## src/rtl/fetch_pc_ctrl_if.sv

```systemverilog
// fetch_pc_ctrl_if
//   Bundles the next-PC controller's request inputs (hazard unit, D-stage
//   branch logic, CP0, current F_PC) and its fetch-unit outputs.
//   Optional macro FETCH_CTRL_PERF_EN adds the perf_stall_cnt and
//   perf_redir_cnt counter outputs.
//   Modports:
//     master : request side (drives F_PC/stall/br_*/exc_req/eret_req/epc,
//              observes nextPC/F_IFU_en/F_flush/pc_err)
//     slave  : the controller itself
interface fetch_pc_ctrl_if;
    logic [31:0] F_PC;
    logic        stall;
    logic        br_valid;
    logic [31:0] br_target;
    logic        exc_req;
    logic        eret_req;
    logic [31:0] epc;
    logic [31:0] nextPC;
    logic        F_IFU_en;
    logic        F_flush;
    logic        pc_err;
`ifdef FETCH_CTRL_PERF_EN
    logic [31:0] perf_stall_cnt;
    logic [31:0] perf_redir_cnt;
`endif

    modport master (
        output F_PC, stall, br_valid, br_target, exc_req, eret_req, epc,
        input  nextPC, F_IFU_en, F_flush,
`ifdef FETCH_CTRL_PERF_EN
        input  perf_stall_cnt, perf_redir_cnt,
`endif
        input  pc_err
    );

    modport slave (
        input  F_PC, stall, br_valid, br_target, exc_req, eret_req, epc,
        output nextPC, F_IFU_en, F_flush,
`ifdef FETCH_CTRL_PERF_EN
        output perf_stall_cnt, perf_redir_cnt,
`endif
        output pc_err
    );
endinterface

```

## src/rtl/fetch_pc_ctrl.sv

```systemverilog
// fetch_pc_ctrl
//   Next-PC sequencer for the F stage. Selects nextPC from PC+4, a D-stage
//   redirect, the exception vector or the eret return address, and drives
//   the fetch-unit PC write enable. A redirect seen while stalled is held
//   and issued when the stall releases. Outputs are combinational.
//   Ports:
//     clk    : clock, all state on posedge
//     reset  : synchronous, active-high
//     bus    : fetch_pc_ctrl_if.slave (requests in, nextPC/F_IFU_en/
//              F_flush/pc_err out)
//   Optional macro FETCH_CTRL_PERF_EN: saturating stall / redirect counters.
//
//   state    | meaning
//   ---------+--------------------------------------------------
//   RUN      | no pending redirect
//   HOLD_RED | stalled with a redirect target latched in pend_tgt
module fetch_pc_ctrl #(
    parameter logic [31:0] RESET_PC = 32'h0000_3000,
    parameter logic [31:0] EXC_VEC  = 32'h0000_4180,
    parameter logic [31:0] PC_LO    = 32'h0000_3000,
    parameter logic [31:0] PC_HI    = 32'h0000_6ffc
) (
    input logic           clk,
    input logic           reset,
    fetch_pc_ctrl_if.slave bus
);
    typedef enum logic {RUN, HOLD_RED} state_t;

    state_t      state, state_n;
    logic [31:0] pend_tgt, pend_n;
    logic [31:0] next_pc;
    logic [31:0] eret_pc;
    logic        en, flush, redir;

    assign eret_pc = bus.epc & 32'hFFFF_FFFC;

    always_ff @(posedge clk) begin
        if (reset) begin
            state    <= RUN;
            pend_tgt <= '0;
        end else begin
            state    <= state_n;
            pend_tgt <= pend_n;
        end
    end

    always_comb begin
        state_n = state;
        pend_n  = pend_tgt;
        next_pc = bus.F_PC + 32'd4;
        en      = 1'b0;
        flush   = 1'b0;
        redir   = 1'b0;
        if (reset) begin
            next_pc = RESET_PC;
        end else if (bus.exc_req) begin
            next_pc = EXC_VEC;
            en      = 1'b1;
            flush   = 1'b1;
            redir   = 1'b1;
            state_n = RUN;
        end else if (bus.eret_req) begin
            next_pc = eret_pc;
            en      = 1'b1;
            flush   = 1'b1;
            redir   = 1'b1;
            state_n = RUN;
        end else if (state == HOLD_RED) begin
            if (!bus.stall) begin
                // br_valid here is the same branch already latched
                next_pc = pend_tgt;
                en      = 1'b1;
                redir   = 1'b1;
                state_n = RUN;
            end else if (bus.br_valid) begin
                pend_n = bus.br_target;
            end
        end else if (bus.br_valid) begin
            if (!bus.stall) begin
                // F holds the delay slot, so no flush
                next_pc = bus.br_target;
                en      = 1'b1;
                redir   = 1'b1;
            end else begin
                pend_n  = bus.br_target;
                state_n = HOLD_RED;
            end
        end else begin
            en = !bus.stall;
        end
    end

    assign bus.nextPC   = next_pc;
    assign bus.F_IFU_en = en;
    assign bus.F_flush  = flush;
    assign bus.pc_err   = en & ((next_pc[1:0] != 2'b00) | (next_pc < PC_LO) | (next_pc > PC_HI));

`ifdef FETCH_CTRL_PERF_EN
    logic [31:0] stall_cnt, redir_cnt;

    always_ff @(posedge clk) begin
        if (reset) begin
            stall_cnt <= '0;
            redir_cnt <= '0;
        end else begin
            if (!en && stall_cnt != 32'hFFFF_FFFF) stall_cnt <= stall_cnt + 32'd1;
            if (redir && redir_cnt != 32'hFFFF_FFFF) redir_cnt <= redir_cnt + 32'd1;
        end
    end

    assign bus.perf_stall_cnt = stall_cnt;
    assign bus.perf_redir_cnt = redir_cnt;
`endif
endmodule

```

## src/flat_wrapper.sv

```systemverilog
// flat-port wrapper written by rule: the top's interface ports become plain ports
module fetch_pc_ctrl_flat 
#(
    parameter logic [31:0] RESET_PC = 32'h0000_3000,
    parameter logic [31:0] EXC_VEC  = 32'h0000_4180,
    parameter logic [31:0] PC_LO    = 32'h0000_3000,
    parameter logic [31:0] PC_HI    = 32'h0000_6ffc
)
  (clk, reset, bus_F_PC, bus_stall, bus_br_valid, bus_br_target, bus_exc_req, bus_eret_req, bus_epc, bus_nextPC, bus_F_IFU_en, bus_F_flush, bus_pc_err);
  fetch_pc_ctrl_if bus_i ();
  input logic clk;
  input logic reset;
  input wire logic [$bits(bus_i.F_PC)-1:0] bus_F_PC;
  input wire logic [$bits(bus_i.stall)-1:0] bus_stall;
  input wire logic [$bits(bus_i.br_valid)-1:0] bus_br_valid;
  input wire logic [$bits(bus_i.br_target)-1:0] bus_br_target;
  input wire logic [$bits(bus_i.exc_req)-1:0] bus_exc_req;
  input wire logic [$bits(bus_i.eret_req)-1:0] bus_eret_req;
  input wire logic [$bits(bus_i.epc)-1:0] bus_epc;
  output wire logic [$bits(bus_i.nextPC)-1:0] bus_nextPC;
  output wire logic [$bits(bus_i.F_IFU_en)-1:0] bus_F_IFU_en;
  output wire logic [$bits(bus_i.F_flush)-1:0] bus_F_flush;
  output wire logic [$bits(bus_i.pc_err)-1:0] bus_pc_err;
  assign bus_i.F_PC = bus_F_PC;
  assign bus_i.stall = bus_stall;
  assign bus_i.br_valid = bus_br_valid;
  assign bus_i.br_target = bus_br_target;
  assign bus_i.exc_req = bus_exc_req;
  assign bus_i.eret_req = bus_eret_req;
  assign bus_i.epc = bus_epc;
  assign bus_nextPC = bus_i.nextPC;
  assign bus_F_IFU_en = bus_i.F_IFU_en;
  assign bus_F_flush = bus_i.F_flush;
  assign bus_pc_err = bus_i.pc_err;
  fetch_pc_ctrl #(.RESET_PC(RESET_PC), .EXC_VEC(EXC_VEC), .PC_LO(PC_LO), .PC_HI(PC_HI)) u_core (.clk(clk), .reset(reset), .bus(bus_i));
endmodule
```

## config.mk

```make
export PLATFORM = asap7
export DESIGN_NAME = fetch_pc_ctrl_flat
export DESIGN_NICKNAME = d
export VERILOG_FILES = /design/src/rtl/fetch_pc_ctrl_if.sv /design/src/rtl/fetch_pc_ctrl.sv /design/src/flat_wrapper.sv
export SDC_FILE = /design/constraint.sdc
export NUM_CORES = 1
export LEC_CHECK = 0
export BUFFER_PORTS_ARGS = -buffer_cell BUFx2_ASAP7_75t_R
export CELL_PAD_IN_SITES_DETAIL_PLACEMENT = 0
export CELL_PAD_IN_SITES_GLOBAL_PLACEMENT = 2
export CORE_MARGIN = 1
export CORE_UTILIZATION = 34
export CORNER = WC
export DETAILED_ROUTE_END_ITERATION = 7
export PLACE_DENSITY_LB_ADDON = 0.1
export SLEW_MARGIN = 20
export SYNTH_ARGS = -nofsm -noshare
export SYNTH_HDL_FRONTEND = slang
export SYNTH_SLANG_ARGS = --single-unit
```

## constraint.sdc

```tcl
# times in ps, capacitances in fF
create_clock -name clk -period 1989 [get_ports clk]
set_clock_uncertainty 5 [all_clocks]
set_input_delay 397.8 -clock clk [delete_from_list [all_inputs] [get_ports clk]]
set_output_delay 397.8 -clock clk [all_outputs]
set_load 5 [all_outputs]
```

# == Word level (Yosys, flattened, before mapping) ==
# Cells that the tools add are included.
# classes
n_addsub,1
n_lt_le_gt_ge,2
muxes,24
n_bitwise,5
n_reduce_logical,4
# op_table
cell,count
32-bit 2-to-1 mux,12
32-bit by 3-bit adder with 32-bit output (second input constant),1
32-bit by 15-bit greater-than comparator with 1-bit output (second input constant),1
32-bit by 14-bit less-than comparator with 1-bit output (second input constant),1
1-bit 2-to-1 mux,12
4-bit AND reduction,1
3-bit OR reduction,1
1-bit inverter,2
1-bit bitwise OR,2
2-bit nonzero test,1
1-bit bitwise AND,1
1-bit logical NOT,1
# word_totals
regBits,33
inputBits,102
out_inout_bits,35
wordCells,38

# == Logic depth before layout (Yosys ltp) ==
# Gate-level depths: netlist of run 1.
# depth
word_depth,11
mapped_depth,11
ltp_nobuf,8

# == Worst setup path after synthesis of run 1 ==
# OpenSTA, ideal clock, no wires.
# synth_path
path_type,input port to output port
from,input port bus_F_PC[12]
to,output port bus_pc_err
t_arrival_ps,917.7
t_required_ps,1586.2
setup_slack_ps,668.5
cell_stages,9
path_buffers,1
cell_sequence,AND4x1 -> AND5x2 -> XOR2x2 -> AO21x1 -> OA211x2 -> BUFx2 -> OR5x1 -> OR5x1 -> OA31x2
# synth_via
elab_chain_len,11
elab_cells_between_ends,13
classes_between,1 x add/sub; 2 x order compare; 7 x mux; 3 x bitwise
# synth_rtl
item,line_no,source
from (decl),flat_wrapper.sv:13,input wire logic [$bits(bus_i.F_PC)-1:0] bus_F_PC;
32-bit by 3-bit adder with 32-bit output *,fetch_pc_ctrl.sv:50,next_pc = bus.F_PC + 32'd4;
32-bit 2-to-1 mux,fetch_pc_ctrl.sv:79,if (!bus.stall) begin
32-bit 2-to-1 mux,fetch_pc_ctrl.sv:78,end else if (bus.br_valid) begin
32-bit 2-to-1 mux *,fetch_pc_ctrl.sv:68,end else if (state == HOLD_RED) begin
32-bit 2-to-1 mux *,fetch_pc_ctrl.sv:62,end else if (bus.eret_req) begin
32-bit 2-to-1 mux *,fetch_pc_ctrl.sv:56,end else if (bus.exc_req) begin
32-bit 2-to-1 mux *,fetch_pc_ctrl.sv:54,if (reset) begin
named net bus_nextPC[15],flat_wrapper.sv:20,output wire logic [$bits(bus_i.nextPC)-1:0] bus_nextPC;
32-bit by 14-bit less-than comparator with 1-bit output,fetch_pc_ctrl.sv:96,assign bus.pc_err = en & ((next_pc[1:0] != 2'b00) | (next_pc < PC_LO) | (next_pc > PC_HI));
1-bit bitwise OR,fetch_pc_ctrl.sv:96,
1-bit bitwise OR *,fetch_pc_ctrl.sv:96,
1-bit bitwise AND *,fetch_pc_ctrl.sv:96,
to (decl),flat_wrapper.sv:23,output wire logic [$bits(bus_i.pc_err)-1:0] bus_pc_err;
# The timed path passes the listed nets; every way through them passes the cells marked *.

# == Final worst setup path of run 1 ==
# layout_path
from,input port bus_eret_req
to,output port bus_pc_err
# layout_via
elab_chain_len,7
elab_cells_between_ends,12
classes_between,2 x order compare; 6 x mux; 3 x bitwise; 1 x reduce/logical
# layout_rtl
item,line_no,source
from (decl),flat_wrapper.sv:18,input wire logic [$bits(bus_i.eret_req)-1:0] bus_eret_req;
32-bit 2-to-1 mux,fetch_pc_ctrl.sv:62,
32-bit 2-to-1 mux,fetch_pc_ctrl.sv:56,
32-bit 2-to-1 mux,fetch_pc_ctrl.sv:54,
32-bit by 14-bit less-than comparator with 1-bit output or 2-bit nonzero test (tied branches),fetch_pc_ctrl.sv:96,
1-bit bitwise OR (2 in series),fetch_pc_ctrl.sv:96,
1-bit bitwise AND *,fetch_pc_ctrl.sv:96,
# Every way passes the cells marked *; elsewhere a longest branch is shown, timed or not.

==> results of run 1 <==
[cells by family (layout without fill, tap and decap cells)]
logic type	Yosys count	count (layout)	synth area share [%]
simple gates	144	144	26.40
compound gates	157	157	34.89
buf+inv	131	199	15.54
flops	33	33	17.78
xor+xnor	18	18	5.388
[worst max-delay path: stages]
cell     delay (ps)
BUFx2            74
INVx2           134
OA21x2           80
AND4x1           50
OR4x1            38
AOI22x1          22
OR5x1            75
OR5x1            79
OA31x2           40
BUFx2            43
[final cells by class]
class | count | area (sq um) | share of cell area, %
Multi-Input combinational cell | 319 | 36.09 | 58.33
Timing Repair Buffer | 139 | 10.15 | 16.40
Sequential cell | 33 | 9.623 | 15.56
Tap cell | 92 | 2.683 | 4.337
Inverter | 52 | 2.333 | 3.771
Clock buffer | 8 | 0.9914 | 1.603
[routing by layer]
layer	GRT usage (%)	vias to the layer above
M2	23.00	2626
M6	0	0
M5	3.181	0
M1	-	1845
M4	2.643	89
M3	15.51	322
M7	0	-
[metrics by stage]
step / utilization, % / instances / power (mW) / hold WS, ps
5_1_grt: 39.59 / 643 / 0.04933 / 121.6
6_report: 39.59 / 643 / 0.04771 / 119.4
3_5_place_dp: 38.95 / 635 / 0.03564 / 118.3
4_1_cts: 39.59 / 643 / 0.04792 / 119.6
3_3_place_gp: 38.95 / 635 / 0.03562 / 118.5
2_1_floorplan: - / 483 / 0.03074 / 141.8
[synthesized netlist by cell type]
cell type / count / area [sq um]
OA21x2: 39 / 3.980
DFFHQNx1: 33 / 9.623
AO21x1: 16 / 1.400
AO211x2: 1 / 0.2333
XNOR2x1: 1 / 0.1750
AO32x1: 4 / 0.4666
XNOR2x2: 5 / 0.8019
AOI221x1: 5 / 1.021
XOR2x1: 1 / 0.1750
AOI21x1: 8 / 0.9331
AND3x4: 1 / 0.2041
AO221x1: 25 / 3.645
OR2x2: 6 / 0.5249
BUFx6f: 4 / 0.5832
AND5x2: 2 / 0.5832
NOR3x1: 2 / 0.3208
XOR2x2: 11 / 1.764
OR4x1: 6 / 0.6124
OA22x2: 1 / 0.1458
AOI22x1: 1 / 0.1458
AND4x2: 2 / 0.2333
NAND3x1: 3 / 0.4811
AOI211x1: 1 / 0.1750
OA211x2: 42 / 4.899
OR3x1: 6 / 0.5249
NAND2x1: 39 / 3.412
AND2x2: 9 / 0.7873
AND3x1: 22 / 1.925
BUFx2: 72 / 5.249
AND5x1: 7 / 0.8165
INVx1: 50 / 2.187
OA31x2: 2 / 0.4374
BUFx3: 3 / 0.2624
AND4x1: 15 / 1.531
INVx3: 1 / 0.07290
INVx2: 1 / 0.05832
NOR2x1: 17 / 1.487
NAND2x2: 1 / 0.1458
OAI21x1: 12 / 1.400
OR5x1: 6 / 0.6998
[cells in the final DEF, fill, tap and decap left out, types with 2 or more instances in the layout]
cell type,n
AND5x2,2
NOR3x1,2
NAND2x1,39
AND4x2,2
OAI21x1,12
BUFx10,2
AND4x1,15
XNOR2x2,5
OR2x2,6
BUFx2,139
OA31x2,2
XOR2x2,11
AND2x2,9
OR5x1,6
DFFHQNx1,33
OA21x2,39
AO21x1,16
OR4x1,6
NAND3x1,3
AOI221x1,5
AO221x1,25
AO32x1,4
OR3x1,6
OA211x2,42
INVx1,49
BUFx4,5
INVx2,2
AND3x1,22
AND5x1,7
AOI21x1,8
NOR2x1,17
[sequential cells by signal, summed over array words and instances (netlist names)]
signal,flops
u_core.state,1
u_core.pend_tgt,32
[worst paths after layout]
kind	slack [ps]	end	start
worst max-delay path	544	bus_pc_err	bus_eret_req
worst min-delay path	119	u_core.pend_tgt[22]	u_core.pend_tgt[22]
worst max register to register	1710	u_core.state	u_core.state
worst min register to register	119	u_core.pend_tgt[22]	u_core.pend_tgt[22]
[report_power, final]
group | internal (mW) | switching [mW]
combinational | 0.00830 | 0.00942
sequential | 0.0162 | 0.000414
clock | 0.00721 | 0.00547
total | 0.0317 | 0.0153
==> flow_summary.toml, run 1 <==
[place]
place_ws_ps = 541.1
gp_congestion = 0.5649
dp_hpwl_um = 1271
placed_cell_area_sq_um = 60.87
io_buffers = 134

[synth]
yosys.cell_types.count = 40
syn_avg_cell_area_sq_um = 0.1121
yosysSeqAreaShare_pct = 17.78
synthesis.area_sq_um = 54.12
ys_ff_latch = 33
synthesis.nets = 585
synth_warnings = 1
synthCells = 483

[global_route]
grt_max_degree = 48
grt-ovfl-total = 0
grt_pass1_wl_um = 2404
grt_pass1_vias = 4442
grt_use_total_pct = 9.040

[timing]
max_slew_margin_pct = 31.08
rsz0062_at_grt = "no"
worst_pin_slew_ps = 220.5
maxSlewViolCount = 0
hold_viol = 0
fin_ws_ps = 544.0
fmax_mhz = 692.0
fin_crit_sh_pct = 72.65
period_needed_ps = 1445
tns_ps = 0
final-setup-viol-count = 0

[clock_network]
clock_latency_ps = 79
cts_tree = "done"
cts_buffers = 5
clockRootBuffer = "BUFx4"
cts_setup_buffers = 0
h-tree-depth = 2
hold_buffers = 0
cts_resized = 0
path_clk_slew_ps = 34
cts_num_sinks = 33
clockBufferDepth = 2

[route]
wl_m4_um = 157
vias = 4882
via_per_inst = 7.593
wl_m3_um = 681
ant_nets = 0
wl_m2_um = 706
highest_layer = "M5"
first_iter_violations = 134
drc = 0
routed_wl_um = 1633
wl_per_cell_um = 2.540
first_pass_iters = 4

[finish]
syn_to_final_growth_pct = 14.30
stdcell_area_sq_um = 61.86
fill_cells = 881
antennaDiodeCount = 0
drive_gt1_share_pct = 49.36
nets = 652

[floorplan]
core-area_sq_um = 156.3
die_h_um = 14.62
die-area_sq_um = 213.6
row_count = 46
fp.dieW_um = 14.62
initial_core_util_pct = 34.63
io_pins = 137

[worst_setup_path]
start_kind = "primary input"
reg2reg_depth = 2
worst_ep_required_time_ps = 1586
crit_path_end_kind = "output pin"
crit_fanout = 32
critPathKind = "in2out"
arrival_ps = 1042

[hold_path]
holdCritPathClass = "reg2reg"
holdPathStages = 2

[power_and_ir_drop]
powerDensity_nw_per_um2 = 771.2
p_leak_nw = 704.7
ir_drop_mv = 0.2530

[outcome]
status = "complete, no violations"

[flow_run]
drv_cap = 0
(Power assumes the default switching activity.)
==> inputs of run 2 (changes only) <==
Settings changed: CORE_UTILIZATION 34 to 28.
Clock period 1989 ps to 1290 ps, I/O delays scaled along.
==> run 2 against run 1 <==
Via count is 2.5% lower. Final cell count up 2.2%. Worst hold slack about the same. Critical path type unchanged. Design area up 1.5%.
==> flow_summary.toml, run 2 (synthesis results as in run 1) <==
[timing]
maxSlewViolCount = 0
tns_ps = 0
rsz0062_at_grt = "no"
fmax_mhz = 869.8
final-setup-viol-count = 0
hold_viol = 0
worst_pin_slew_ps = 221.7
max_slew_margin_pct = 30.72
fin_crit_sh_pct = 89.13
period_needed_ps = 1150

[floorplan]
core-area_sq_um = 190.4
die-area_sq_um = 252.9
row_count = 51
initial_core_util_pct = 28.43
io_pins = 137
fp.dieW_um = 15.90
die_h_um = 15.90

[worst_setup_path]
crit_path_end_kind = "output pin"
timing.rr.end = "u_core.state"
reg2reg_slack_ps = 1008
setup.worst_path.start = "bus_stall"
arrival_ps = 887
crit_fanout = 20
timing.rr.start = "u_core.state"
critPathKind = "in2out"
worst_ep_required_time_ps = 1027
start_kind = "primary input"
critical_path.endpoint = "bus_pc_err"
reg2reg_depth = 2

[finish]
largest_register = "u_core.pend_tgt"
drive_gt1_share_pct = 49.91
multi_input_area_sq_um = 36.10
syn_to_final_growth_pct = 16.03
largest_registers = "u_core.pend_tgt x32, u_core.state x1"
largest_register_ffs = 32
antennaDiodeCount = 0
layout_common_cells = "141 x BUFx2, 49 x INVx1, 42 x OA211x2"
fill_cells = 1034
nets = 656
seq_area_sq_um = 9.623
final_common_cell = "BUFx2"

[power_and_ir_drop]
switching_share_pct = 32.06
ir_drop_mv = 0.4282
seq_power_share_pct = 33.9
total_power_uw = 75.67
p_int_uw = 50.69
p_leak_nw = 719.8
power.switching_uw = 24.26
clkPwrFrac_pct = 28.9
comb_power_share_pct = 37.2
powerDensity_nw_per_um2 = 1205

[global_route]
grt_pass1_wl_um = 2444
grt_max_degree = 33
grt_pass1_vias = 4522
grt-ovfl-total = 0
grt_use_total_pct = 7.937

[place]
dp_hpwl_um = 1362
gp_congestion = 0.5754
io_buffers = 134

[clock_network]
cts_resized = 0
cts_num_sinks = 33
cts_setup_buffers = 0
cts_buffers = 5
path_clk_slew_ps = 36
cts_tree = "done"
clockBufferDepth = 2
clockRootBuffer = "BUFx4"
hold_buffers = 0
h-tree-depth = 2
clock_latency_ps = 80

[route]
via_per_inst = 7.248
ant_nets = 0
routed_wl_um = 1697
first_pass_iters = 4
vias = 4762
drc = 0
first_iter_violations = 102
wl_per_cell_um = 2.583

[outcome]
status = "complete, no violations"

[flow_run]
drv_cap = 0

[hold_path]
holdCritPathClass = "reg2reg"
min_from = "u_core.pend_tgt[31]"
[run 2: changes by cell type in the layout (fill, tap and decap cells not counted), sizes merged]
cell,before,now
BUF,147,150
INV,52,53
[run 2: worst min-delay path by stage]
stage | end | slack, ps | depth (start not counted)
after floorplan | u_core.pend_tgt[0] | 142 | 3
after global placement | u_core.pend_tgt[5] | 119 | 2
after detailed placement | u_core.pend_tgt[19] | 118 | 2
after CTS | u_core.pend_tgt[19] | 120 | 2
after global routing | u_core.pend_tgt[21] | 121 | 2
final | u_core.pend_tgt[31] | 119 | 2
[run 2: cell type report]
class | count | share of cell area, %
repair buffers | 143 | 16.93
inverters | 52 | 3.715
flip-flops and latches | 33 | 15.32
multi-input cells | 319 | 57.49
clock buffers | 7 | 1.695
clock inverters | 1 | 0.1161
well taps | 102 | 4.736
[run 2: per-stage QoR]
stage	std cells	setup slack [ps]	hold slack (ps)	cell area [sq um]	util, %
floorplan	483	249.1	141.8	54.12	-
global placement	647	134.3	118.7	61.31	32.21
detailed placement	649	129.6	118.3	61.66	32.39
CTS	657	129.5	119.7	62.80	32.99
global route	657	111.2	121.4	62.80	32.99
finish	657	140.3	119.3	62.80	32.99
[run 2: critical path: stages]
cell      delay [ps]
BUFx2             53
INVx2             45
AND3x1           135
AOI221x1          79
OR5x1             78
OR5x1             80
OAI21x1           26
AO211x2           45
OA31x2            41
BUFx2             42
[run 2: routing by layer]
| metal | up-vias | track usage (%) | routed length (um) |
|---|---|---|---|
| M1 | 1853 | - | - |
| M2 | 2569 | 19.95 | 772 |
| M3 | 250 | 14.23 | 719 |
| M4 | 90 | 1.917 | 110 |
| M5 | 0 | 2.748 | 95 |
| M6 | 0 | 0 | 0 |
| M7 | - | 0 | 0 |
[run 2: power groups by stage]
stage / registers (mW) / logic (mW) / clock network, mW
final: 0.0257 / 0.0282 / 0.0219
after global routing: 0.0257 / 0.0295 / 0.0234
after CTS: 0.0256 / 0.0283 / 0.0226
after detailed placement: 0.0266 / 0.0282 / 0
after global placement: 0.0266 / 0.0282 / 0
after floorplan: 0.0265 / 0.0205 / 0
==> inputs of run 3 (changes only) <==
Settings changed: ABC_AREA set to 1, CORE_UTILIZATION 28 to 29.
==> run 3 against run 2 <==
Sequential power decreased by 2%. Design area increased by 19%. Critical path depth increased by 6. Synthesized area increased by 19%. Global-route usage about the same. Wire length increased by 12%. Clock power decreased by 32%. Worst setup slack improved by 87 ps. Sequential cell count unchanged. Register-to-register slack got worse by 62 ps. Count of clock-buffer cells in the layout increased by 1. Die area increased by 13%. Largest power group unchanged.
==> flow_summary.toml, run 3 <==
[outcome]
status = "complete, no violations"

[floorplan]
fp.dieW_um = 16.91
core-area_sq_um = 216.5
row_count = 54
initial_core_util_pct = 29.76
die_h_um = 16.91
die-area_sq_um = 285.8
io_pins = 137

[timing]
fin_ws_ps = 226.8
maxSlewViolCount = 0
period_needed_ps = 1063
hold_viol = 0
fmax_mhz = 940.6
worst_pin_slew_ps = 230.3
fin_crit_sh_pct = 82.42
max_slew_margin_pct = 28.04
tns_ps = 0
rsz0062_at_grt = "no"
holdWs_ps = 109.2
final-setup-viol-count = 0

[synth]
syn_avg_cell_area_sq_um = 0.09960
synth_top_flop_cell = "DFFHQNx1"
yosys.cell_types.count = 32
synth.most_common_cell = "INVx1"
synthArstFlopShare_pct = 0
netlist.area_leader.share_pct = 15.20
synth_common_cells = "124 x INVx1, 112 x NAND2x1, 56 x BUFx2"
synth_warnings = 1
synthesis.area_sq_um = 64.44
yosysSeqAreaShare_pct = 14.93
yosysTopAreaCell = "NAND2x1"
netlist_top_cells_area = "NAND2x1 15%, DFFHQNx1 15%, AOI21x1 8.7%, INVx1 8.4%, OAI21x1 7.8%"
synthCells = 647
synthesis.nets = 749
ys_ff_latch = 33

[finish]
largest_register = "u_core.pend_tgt"
final_common_cell = "BUFx2"
antennaDiodeCount = 0
largest_register_ffs = 32
layout_common_cells = "140 x BUFx2, 122 x INVx1, 112 x NAND2x1"
stdcell_area_sq_um = 74.43
drive_gt1_share_pct = 36.64
syn_to_final_growth_pct = 15.50
nets = 838
largest_registers = "u_core.pend_tgt x32, u_core.state x1"

[flow_run]
drv_cap = 0

[place]
dp_hpwl_um = 1583
gp_congestion = 0.5624
io_buffers = 134
placed_cell_area_sq_um = 73.70
place_ws_ps = 224.7

[power_and_ir_drop]
total_power_uw = 73.75
ir_drop_mv = 0.4608
p_leak_nw = 793.9
powerDensity_nw_per_um2 = 990.9

[worst_setup_path]
arrival_ps = 800
crit_fanout = 13
worst_ep_required_time_ps = 1027
critPathKind = "in2out"
start_kind = "primary input"
crit_path_end_kind = "output pin"

[clock_network]
path_clk_slew_ps = 31
cts_setup_buffers = 0
clockRootBuffer = "BUFx4"
hold_buffers = 0
clockBufferDepth = 2
h-tree-depth = 2
cts_buffers = 5
clock_latency_ps = 77
cts_resized = 0
cts_num_sinks = 33
cts_tree = "done"

[route]
routed_wl_um = 1903
drc = 0
ant_nets = 0
first_iter_violations = 87
first_pass_iters = 4
wl_per_cell_um = 2.252
via_per_inst = 6.479
vias = 5475

[global_route]
grt-ovfl-total = 0
grt_pass1_vias = 5263
grt_pass1_wl_um = 2813
grt_max_degree = 65
grt_use_total_pct = 7.982

[hold_path]
holdCritPathClass = "reg2reg"
[run 3: cell types whose count changed after synthesis, sizes merged, moves of 14 or more]
| cell | previous run | this run |
|---|---|---|
| OAI21 | 12 | 43 |
| BUF | 79 | 59 |
| NOR2 | 17 | 57 |
| INV | 52 | 129 |
| NAND2 | 40 | 117 |
| AOI21 | 8 | 48 |
| AND2 | 9 | 25 |
| AO221 | 25 | 11 |
| AND4 | 17 | 1 |
| AND3 | 23 | 8 |
[run 3: metrics by stage]
| stage | util [%] | instances |
|---|---|---|
| after floorplan | - | 647 |
| after detailed placement | 34.04 | 837 |
| after CTS | 34.38 | 845 |
| after global routing | 34.38 | 845 |
| final | 34.38 | 845 |
| after global placement | 33.87 | 834 |
[run 3: worst max-delay path, stage by stage]
cell,delay [ps]
BUFx2,33
INVx3,26
OAI21x1,55
INVx2,90
NOR3x1,57
OAI21x1,35
NOR2x1,27
NAND2x1,25
NOR2x1,19
NAND2x1,24
OAI21x1,18
NAND2x1,21
NAND2x1,17
NOR2x1,20
AOI21x1,21
BUFx2,45
[run 3: per-layer routing]
metal	GRT usage, %	wire (um)	vias up
M4	1.449	101	86
M3	15.68	879	242
M1	-	-	2208
M6	0	0	0
M2	19.35	838	2939
M7	0	0	-
M5	2.186	84	0
[run 3: report_power, final]
group	internal, mW	leakage (nW)	total (mW)	switching [mW]
combinational	0.0131	697	0.0335	0.0198
sequential	0.0249	85.5	0.0253	0.000305
clock	0.00722	11.1	0.0149	0.00767
total	0.0452	794	0.0738	0.0278
[run 3: final timing paths]
kind                                    startpoint                 end  depth (start not counted)  slack (ps)
worst min register to register  u_core.pend_tgt[9]  u_core.pend_tgt[9]                          2         109
worst max register to register        u_core.state        u_core.state                          2         946
worst max-delay path                     bus_stall          bus_pc_err                         16         227
worst min-delay path            u_core.pend_tgt[9]  u_core.pend_tgt[9]                          2         109
[run 3: logic make-up after synthesis]
logic type | after synthesis | share of synthesized area, %
simple gates | 229 | 33.96
xor+xnor | 6 | 1.516
compound gates | 191 | 33.82
buf+inv | 188 | 15.77
flops | 33 | 14.93
[run 3: cell type report]
class,instances,area (sq um)
clock buffers,8,0.7290
inverters,129,5.788
multi-input cells,426,44.66
well taps,108,3.149
flip-flops and latches,33,9.623
fillers,1186,142.1
repair buffers,141,10.48
